==> src/rtl/fb_pkg.sv <==
// Shared types and helpers for the frame-buffer scan controller.
// The bank bit sits above {row,col} in every RAM address.
package fb_pkg;

  typedef enum logic [1:0] {
    ST_IDLE  = 2'd0,
    ST_SCAN  = 2'd1,
    ST_DRAIN = 2'd2
  } fb_state_e;

  localparam int FB_MAX_AW = 32;

  function automatic int fb_addr_width(input int row_bits, input int col_bits);
    return 1 + row_bits + col_bits;
  endfunction

  function automatic logic [FB_MAX_AW-1:0] pack_addr(
    input logic                 bank,
    input logic [FB_MAX_AW-1:0] row,
    input logic [FB_MAX_AW-1:0] col,
    input int                   row_bits,
    input int                   col_bits
  );
    logic [FB_MAX_AW-1:0] a;
    a = (row << col_bits) | col;
    a = a | (FB_MAX_AW'(bank) << (row_bits + col_bits));
    return a;
  endfunction

endpackage

==> src/rtl/fb_scan_addr_gen.sv <==
// Row/column scan counter: advances one pixel per issue, wraps at frame end.
// Flags describe the address currently presented for issue.
module fb_scan_addr_gen
  import fb_pkg::*;
#(
  parameter int ROW_BITS = 5,
  parameter int COL_BITS = 6
) (
  input  logic                clk,
  input  logic                rst_n,
  input  logic                clr,
  input  logic                issue,
  output logic [ROW_BITS-1:0] row,
  output logic [COL_BITS-1:0] col,
  output logic                eol,
  output logic                eof,
  output logic                last_issue
);

  always_ff @(posedge clk) begin
    if (!rst_n || clr) begin
      row <= '0;
      col <= '0;
    end else if (issue) begin
      if (eol) begin
        col <= '0;
        row <= row + 1'b1;
      end else begin
        col <= col + 1'b1;
      end
    end
  end

  assign eol        = &col;
  assign eof        = eol & (&row);
  assign last_issue = issue & eof;

endmodule

==> src/rtl/fb_scan_ctrl.sv <==
// Double-buffered frame-buffer controller: host writes land in the back bank,
// the scan engine streams the front bank, banks swap only at frame boundaries.
module fb_scan_ctrl
  import fb_pkg::*;
#(
  parameter  int DATA_WIDTH = 32,
  parameter  int ROW_BITS   = 5,
  parameter  int COL_BITS   = 6,
  localparam int ADDR_WIDTH = fb_addr_width(ROW_BITS, COL_BITS),
  localparam int PIX_BITS   = ROW_BITS + COL_BITS,
  localparam int BE_W       = DATA_WIDTH / 8
) (
  input  logic                  clk,
  input  logic                  rst_n,
  input  logic                  host_en,
  input  logic [PIX_BITS-1:0]   host_addr,
  input  logic [BE_W-1:0]       host_we,
  input  logic [DATA_WIDTH-1:0] host_din,
  input  logic                  swap_req,
  output logic                  swap_done,
  output logic                  front_bank,
  input  logic                  scan_en,
  output logic [DATA_WIDTH-1:0] pixel_data,
  output logic [ROW_BITS-1:0]   pixel_row,
  output logic [COL_BITS-1:0]   pixel_col,
  output logic                  pixel_eol,
  output logic                  pixel_eof,
  output logic                  pixel_valid,
  input  logic                  pixel_ready,
  output logic                  ram_a_en,
  output logic [ADDR_WIDTH-1:0] ram_a_addr,
  output logic [BE_W-1:0]       ram_a_we,
  output logic [DATA_WIDTH-1:0] ram_a_din,
  output logic                  ram_b_en,
  output logic [ADDR_WIDTH-1:0] ram_b_addr,
  input  logic [DATA_WIDTH-1:0] ram_b_dout
);

  fb_state_e             state, state_nxt;
  logic                  issue, acc, flip, gen_clr, swap_pending;
  logic [ROW_BITS-1:0]   gen_row;
  logic [COL_BITS-1:0]   gen_col;
  logic                  gen_eol, gen_eof, last_issue;

  fb_scan_addr_gen #(
    .ROW_BITS (ROW_BITS),
    .COL_BITS (COL_BITS)
  ) u_addr_gen (
    .clk        (clk),
    .rst_n      (rst_n),
    .clr        (gen_clr),
    .issue      (issue),
    .row        (gen_row),
    .col        (gen_col),
    .eol        (gen_eol),
    .eof        (gen_eof),
    .last_issue (last_issue)
  );

  // A read may issue whenever the output slot is empty or is draining this cycle.
  assign issue = (state == ST_SCAN) & (~pixel_valid | pixel_ready);
  assign acc   = pixel_valid & pixel_ready;

  always_comb begin
    state_nxt = state;
    gen_clr   = 1'b0;
    flip      = 1'b0;
    case (state)
      ST_IDLE: begin
        flip = swap_pending;
        if (scan_en) begin
          state_nxt = ST_SCAN;
          gen_clr   = 1'b1;
        end
      end
      ST_SCAN: begin
        if (last_issue) state_nxt = ST_DRAIN;
      end
      ST_DRAIN: begin
        if (acc) begin
          flip      = swap_pending;
          state_nxt = scan_en ? ST_SCAN : ST_IDLE;
        end
      end
      default: state_nxt = ST_IDLE;
    endcase
  end

  always_ff @(posedge clk) begin
    if (!rst_n) begin
      state        <= ST_IDLE;
      front_bank   <= 1'b0;
      swap_pending <= 1'b0;
      swap_done    <= 1'b0;
    end else begin
      state        <= state_nxt;
      swap_done    <= flip;
      // A request landing in the flip cycle survives for the next boundary.
      swap_pending <= (swap_pending & ~flip) | swap_req;
      if (flip) front_bank <= ~front_bank;
    end
  end

  // Sideband tracks the read in flight and holds with the RAM output on stall.
  always_ff @(posedge clk) begin
    if (!rst_n) begin
      pixel_valid <= 1'b0;
      pixel_row   <= '0;
      pixel_col   <= '0;
      pixel_eol   <= 1'b0;
      pixel_eof   <= 1'b0;
    end else if (issue) begin
      pixel_valid <= 1'b1;
      pixel_row   <= gen_row;
      pixel_col   <= gen_col;
      pixel_eol   <= gen_eol;
      pixel_eof   <= gen_eof;
    end else if (pixel_ready) begin
      pixel_valid <= 1'b0;
    end
  end

  assign pixel_data = ram_b_dout;
  assign ram_b_en   = issue;
  assign ram_b_addr = ADDR_WIDTH'(pack_addr(front_bank, FB_MAX_AW'(gen_row),
                                            FB_MAX_AW'(gen_col), ROW_BITS, COL_BITS));

  always_ff @(posedge clk) begin
    if (!rst_n) begin
      ram_a_en   <= 1'b0;
      ram_a_addr <= '0;
      ram_a_we   <= '0;
      ram_a_din  <= '0;
    end else begin
      ram_a_en   <= host_en;
      ram_a_addr <= {~front_bank, host_addr};
      ram_a_we   <= host_we;
      ram_a_din  <= host_din;
    end
  end

endmodule

==> config.mk <==
export PLATFORM = asap7
export DESIGN_NAME = fb_scan_ctrl
export DESIGN_NICKNAME = d
export VERILOG_FILES = /design/src/rtl/fb_pkg.sv /design/src/rtl/fb_scan_addr_gen.sv /design/src/rtl/fb_scan_ctrl.sv
export SDC_FILE = /design/constraint.sdc
export NUM_CORES = 1
export LEC_CHECK = 0
export BUFFER_PORTS_ARGS = -buffer_cell BUFx2_ASAP7_75t_R
export CORE_ASPECT_RATIO = 0.8
export CORE_MARGIN = 0.75
export CORE_UTILIZATION = 49
export CORNER = TC
export CTS_CLUSTER_SIZE = 14
export DETAILED_ROUTE_END_ITERATION = 8
export PLACE_DENSITY = 0.9
export SYNTH_ARGS = -nofsm -noshare
export SYNTH_HDL_FRONTEND = slang
export SYNTH_SLANG_ARGS = --single-unit
==> constraint.sdc <==
# times in ps, capacitances in fF
create_clock -name clk -period 650 [get_ports clk]
set_input_delay 130 -clock clk [delete_from_list [all_inputs] [get_ports clk]]
set_output_delay 130 -clock clk [all_outputs]
set_load 3 [all_outputs]
==> results of run 1 <==
-- worst max-delay path, cell delays in order (launching register included) --
cell	delay, ps
DFFHQNx1	80
INVx1	26
OA211x2	81
BUFx2	46
-- flip-flops by register name (all words and copies together), names as in the netlist --
name            cells
pixel_valid         1
ram_a_en            1
swap_done           1
u_addr_gen.col      6
ram_a_addr         12
pixel_eol           1
pixel_row           5
state               2
ram_a_we            4
u_addr_gen.row      5
pixel_col           6
pixel_eof           1
ram_a_din          32
front_bank          1
swap_pending        1
-- power by group --
group          leakage, nW  switching, mW  internal [mW]
Sequential            17.8        0.00293          0.150
Combinational         27.1         0.0215         0.0208
Clock                 2.26         0.0524         0.0420
Total                 47.2         0.0768          0.213
-- Yosys cell counts, types with 4 or more instances --
library cell  number  area share
AND2x2            58        0.12
AND3x1             4      0.0081
AO21x1             4      0.0081
BUFx2             44       0.074
DFFHQNx1          79        0.53
INVx1             80       0.081
NAND2x1           12       0.024
NOR2x1             6       0.012
OA211x2           14       0.038
OA21x2             9       0.021
OR2x2              4      0.0081
OR3x1              5       0.010
OR4x1              4      0.0094
-- cell families (layout without fill, tap and decap cells) --
kind of cell | after synthesis | after routing | synth area share
simple gates | 99 | 99 | 0.207
xor+xnor | 3 | 3 | 0.0115
flops | 79 | 79 | 0.533
compound gates | 33 | 33 | 0.0846
buf+inv | 128 | 226 | 0.164
-- routing by layer --
| layer | vias to the layer above | GRT usage |
|---|---|---|
| M1 | 1164 | - |
| M2 | 1256 | 0.151 |
| M3 | 201 | 0.137 |
| M6 | 0 | 0.00697 |
| M5 | 26 | 0.0429 |
| M7 | - | 0 |
| M4 | 108 | 0.0478 |
-- final timing paths --
path / cells after the start / start / end / slack, ps
worst max-delay path: 3 / state[0] / ram_b_en / 212
worst min-delay path: 1 / front_bank / ram_a_addr[11] / 55
worst max register to register: 4 / u_addr_gen.col[3] / u_addr_gen.row[4] / 374
worst min register to register: 1 / front_bank / ram_a_addr[11] / 55
-- cell type report --
| class | instances | area, um^2 | area share |
|---|---|---|---|
| clock inverter | 4 | 0.394 | 0.00747 |
| multi-input combinational | 135 | 13.1 | 0.249 |
| clock buffer | 12 | 1.41 | 0.0268 |
| inverter | 80 | 3.50 | 0.0664 |
| tap | 60 | 1.75 | 0.0332 |
| sequential | 79 | 23.0 | 0.437 |
| timing repair buffer | 130 | 9.48 | 0.180 |
-- through the flow --
| step | hold slack (ps) | util | power, mW |
|---|---|---|---|
| floorplan | 59.6 | - | 0.193 |
| global placement | 61.7 | 0.599 | 0.201 |
| detailed placement | 61.9 | 0.599 | 0.202 |
| CTS | 54.9 | 0.621 | 0.291 |
| global route | 57.7 | 0.621 | 0.298 |
| finish | 55.3 | 0.621 | 0.290 |
==> metrics.txt, run 1 <==
status=finished clean; layout cell share with drive strength beyond 1=0.534; Worst Skew=approximately 6.4 ps; Primary FF master, synth=DFFHQNx1; sequential area share after synthesis=0.533; number of global-route vias before repair=2766; Area Overhead vs Synth=21.8%; pre-CTS WS=around 240 ps; initial core utilization=0.510; syn nets=between 400 and 500; WP data arrival=around 300 ps; DP Area=about 51 um^2; post-CTS sizing=0; Mapped Cells=~340; clock tree buffer depth=2; IO Pins=195; M3 WL=about 290 um; # rows=30; Iter 0 DRT Violations=55; Setup WS post-layout=212 ps; Clk pin slew, worst setup/hold paths=about 41 ps; gpl congestion=just over 0.5; TritonCTS clock tree=done; Layout fillers=roughly 440; placed cell count=about 480; # nets final=520; element type at the critical path end=output pin; cts bufs inserted=9; root buffer cell=BUFx2; GRT overflow=0; Leak=47.2 nW; Pwr Density=between 5000 and 6000 nW/um^2; synthesized flop and latch total=79; core footprint=about 85 um^2; wire length of the first global-routing pass=approximately 1200 um; Crit Path Category=reg2out; yosys warns=1; Worst Tran Pin Value=202 ps; count of non-filler cells in the finished layout=500; worst skew pair latency=66 ps; post-CTS setup buffer count=0; most frequent cells in the layout=BUFx2 (139), INVx1 (80), DFFHQNx1 (79), AND2x2 (58), OA211x2 (14); full die area=approximately 120 um^2; Worst Path Max Fanout=27; Yosys cell types=25; Final Hold Viols=0; element type at the critical path start=flop; asr flop ratio synth=0; WL M2=267 um; CTS HTree Levels=3; Worst VDD drop=0.00198 V; WL final=715 um; number of clock sinks=79; RSZ-0062 raised after global routing=false; Final ANT Viol Nets=0; final worst path period share=0.674; Synth Area per Inst=between 0.1 and 0.15 um^2; max_cap viols=0; Via density=between 5 and 6; fin crit period=around 440 ps; first-pass iteration count of the detailed router=2; Slew Viols, Final=0; die boundary height=between 9 and 10 um; Port Buf Inserts=between 100 and 150; DP HPWL=around 550 um; most common cell after layout, fill and taps aside=BUFx2; vias=2755; drt wl/cell=1.43 um; Max Used Layer=M6; GRT Util Overall=0.0771; Finished Cell Area=around 53 um^2; Post-Syn Area=roughly 43 um^2; Crit path required time=about 520 ps; M4 Routed Length=between 80 and 90 um; number of diodes=0; Post-route DRC=0; final setup vio count=0; die width=between 10 and 15 um; Worst Hold Class=reg2reg; setup tns final=0 ps; relative slew slack=0.370; Hold-fix buffers, CTS=0; largest net degree at the start of global routing=70; fmax=roughly 2.3 GHz
Power figures use the tool's default switching activity.
==> run 2: changes to the inputs <==
Settings changed: ABC_AREA set to 1, CORE_UTILIZATION 49 to 41, PLACE_DENSITY 0.9 to 0.8.
Clock period 650 ps to 388 ps, I/O delays scaled along.
==> metrics.txt, run 2 <==
root buffer cell=BUFx4 (was BUFx2); number of clock sinks=79 (unchanged); initial core utilization=0.418 (was 0.510); Iter 0 DRT Violations=60 (was 55); CTS HTree Levels=3 (unchanged); full die area=142 um^2 (was 119 um^2); Hold-fix buffers, CTS=0 (unchanged); setup tns final=0 ps (unchanged); Area Overhead vs Synth=22.5% (was 21.8%); RSZ-0062 raised after global routing=false (unchanged); Port Buf Inserts=130 (unchanged); most frequent cells in the layout=BUFx2 (131), INVx1 (79), DFFHQNx1 (79), AND2x2 (49), OA21x2 (26) (was BUFx2 (139), INVx1 (80), DFFHQNx1 (79), AND2x2 (58), OA211x2 (14)); final worst path period share=0.852; asr flop ratio synth=0 (unchanged); max_cap viols=0 (unchanged); first-pass iteration count of the detailed router=2 (unchanged); Synth Area per Inst=0.126 um^2 (about the same); register share of total power=0.548 (was 0.528); Leak=48.2 nW (was 47.2 nW); synthesized flop and latch total=79 (unchanged); Crit Path Category=reg2out (unchanged); post-CTS setup buffer count=0 (unchanged); DP Area=52.9 um^2 (was 50.9 um^2); DP HPWL=593 um (was 554 um); placed cell count=510 (was 484); Yosys top cell by area=DFFHQNx1 (unchanged); clock tree buffer depth=2 (unchanged); post-CTS sizing=0 (unchanged); final setup vio count=0 (unchanged); biggest regs=ram_a_din (32), ram_a_addr (12) (unchanged); Clk pin slew, worst setup/hold paths=26 ps (was 41 ps); sequential area share after synthesis=0.517 (was 0.533); Post-route DRC=0 (unchanged); cts bufs inserted=9 (unchanged); max FFs per register=32 (unchanged); Worst Path Max Fanout=18 (was 27); clock network power share=0.302 (was 0.326); synth top area cells=DFFHQNx1 (52%), AND2x2 (9.6%), INVx1 (7.8%), BUFx2 (6.7%), OA21x2 (6.0%) (was DFFHQNx1 (53%), AND2x2 (12%), INVx1 (8.1%), BUFx2 (7.4%), OA211x2 (3.8%)); vias=2848 (was 2755); syn nets=438 (was 427); # nets final=538 (was 520); simple-gate portion of the synthesized area=0.206 (was 0.207); top cell type's share of synthesized area=0.517 (was 0.533); wire length of the first global-routing pass=1250 um (was 1170 um); xor/xnor share of the synthesized area=0.0144 (was 0.0115); Int Pwr=0.336 mW (was 0.213 mW); Pwr Density=8500 nW/um^2 (was 5500 nW/um^2); gpl congestion=0.532 (was 0.510); Worst Hold Class=in2reg (was reg2reg); layout cell share with drive strength beyond 1=0.526 (was 0.534); number of global-route vias before repair=2903 (was 2766); Crit path required time=310 ps (was 520 ps); Mapped Cells=353 (was 342); count of non-filler cells in the finished layout=526 (was 500); Reg with most FFs=ram_a_din (unchanged); pre-CTS WS=93.9 ps (was 245 ps); Net Sw Power=0.128 mW (was 0.0768 mW); largest net degree at the start of global routing=66 (was 70); relative slew slack=0.511 (was 0.370); yosys warns=1 (unchanged); Primary FF master, synth=DFFHQNx1 (unchanged); drt wl/cell=1.45 um (was 1.43 um); GRT Util Overall=0.0697 (was 0.0771); largest family of logic cells by synthesized area=simple AND/OR/NAND/NOR gates (unchanged); Setup WS post-layout=57.2 ps (was 212 ps); Final Hold Viols=0 (unchanged); post-synthesis adder-cell area fraction=0 (unchanged); # rows=34 (was 30); number of diodes=0 (unchanged); worst skew pair latency=63 ps (was 66 ps); status=finished clean (unchanged); TritonCTS clock tree=done (unchanged); Yosys cell types=22 (was 25); element type at the critical path start=flop (unchanged); fmax=a little over 3 GHz; Via density=5.41 (was 5.51); IO Pins=195 (unchanged); fin crit period=approximately 330 ps; element type at the critical path end=output pin (unchanged); die boundary height=10.8 um (was 9.90 um); die width=13.2 um (was 12.0 um); Finished Cell Area=54.6 um^2 (was 52.7 um^2); flop-to-flop setup slack=131 ps (was 374 ps); Sw Share=0.276 (was 0.265); core footprint=107 um^2 (was 84.9 um^2); Final ANT Viol Nets=0 (unchanged); Worst Skew=4.31 ps (was 6.37 ps); GRT overflow=0 (unchanged); Post-synth top cells=DFFHQNx1 (79), INVx1 (79), AND2x2 (49) (was INVx1 (80), DFFHQNx1 (79), AND2x2 (58)); Worst VDD drop=0.00170 V (was 0.00198 V); Worst Tran Pin Value=156 ps (was 202 ps); most common cell after layout, fill and taps aside=BUFx2 (unchanged); compound-gate portion of the synthesized area=0.101 (was 0.0846); WP data arrival=253 ps (was 308 ps); combinational fraction of design power=0.150 (was 0.146); Slew Viols, Final=0 (unchanged); WL final=761 um (was 715 um); Post-Syn Area=44.6 um^2 (was 43.3 um^2)
-- run 2: changes by cell type after synthesis, moves of 5 or more --
cell	before	now
AOI21x1	1	10
OR3x1	5	0
NOR2x1	6	15
AND2x2	58	49
OA21x2	9	26
OA211x2	14	0
NAND2x1	12	23
-- run 2: final timing paths --
path | from | endpoint | depth (start not counted)
worst min-delay path | host_din[14] | ram_a_din[14] | 2
worst min register to register | pixel_col[0] | pixel_col[0] | 2
worst max-delay path | pixel_valid | ram_b_en | 5
worst max register to register | state[0] | u_addr_gen.col[4] | 7
-- run 2: cell type report --
class | instances | area, um^2
well taps | 68 | 1.98
inverters | 86 | 3.95
multi-input cells | 146 | 14.3
clock buffers | 10 | 0.991
repair buffers | 131 | 9.56
fillers | 499 | 52.0
clock inverters | 6 | 0.744
flip-flops and latches | 79 | 23.0
-- run 2: layer usage --
metal  up-vias  GRT usage  routed length, um
M4         108     0.0413                 90
M7           -          0                  0
M6           0    0.00580                  3
M3         183      0.120                303
M1        1182          -                  -
M5          22     0.0335                 56
M2        1353      0.147                306
-- run 2: stage by stage --
step,util,hold slack [ps],total power [mW]
6_report,0.512,28.9,0.464
5_1_grt,0.512,22.9,0.479
4_1_cts,0.512,26.9,0.468
3_5_place_dp,0.496,67.4,0.334
3_3_place_gp,0.496,68.5,0.333
2_1_floorplan,-,65.7,0.321
-- run 2: cell families after synthesis --
logic type | after synthesis
AOI/OAI and AO/OA | 43
DFF | 79
xor gates and xnor gates | 4
and+or+nand+nor | 99
buffers and inverters | 128
-- run 2: power by group through the flow --
| stage | sequential, mW | combinational [mW] | clock (mW) |
|---|---|---|---|
| final | 0.254 | 0.0696 | 0.140 |
| after global routing | 0.255 | 0.0729 | 0.152 |
| after CTS | 0.254 | 0.0701 | 0.143 |
| after detailed placement | 0.264 | 0.0698 | 0 |
| after global placement | 0.264 | 0.0693 | 0 |
| after floorplan | 0.263 | 0.0575 | 0 |
-- run 2: critical path, stage by stage, from the launching register on --
cell and delay [ps]:
DFFHQNx1 67, INVx4 12, NAND2x2 18, INVx3 11
NOR2x2 39, BUFx2 39
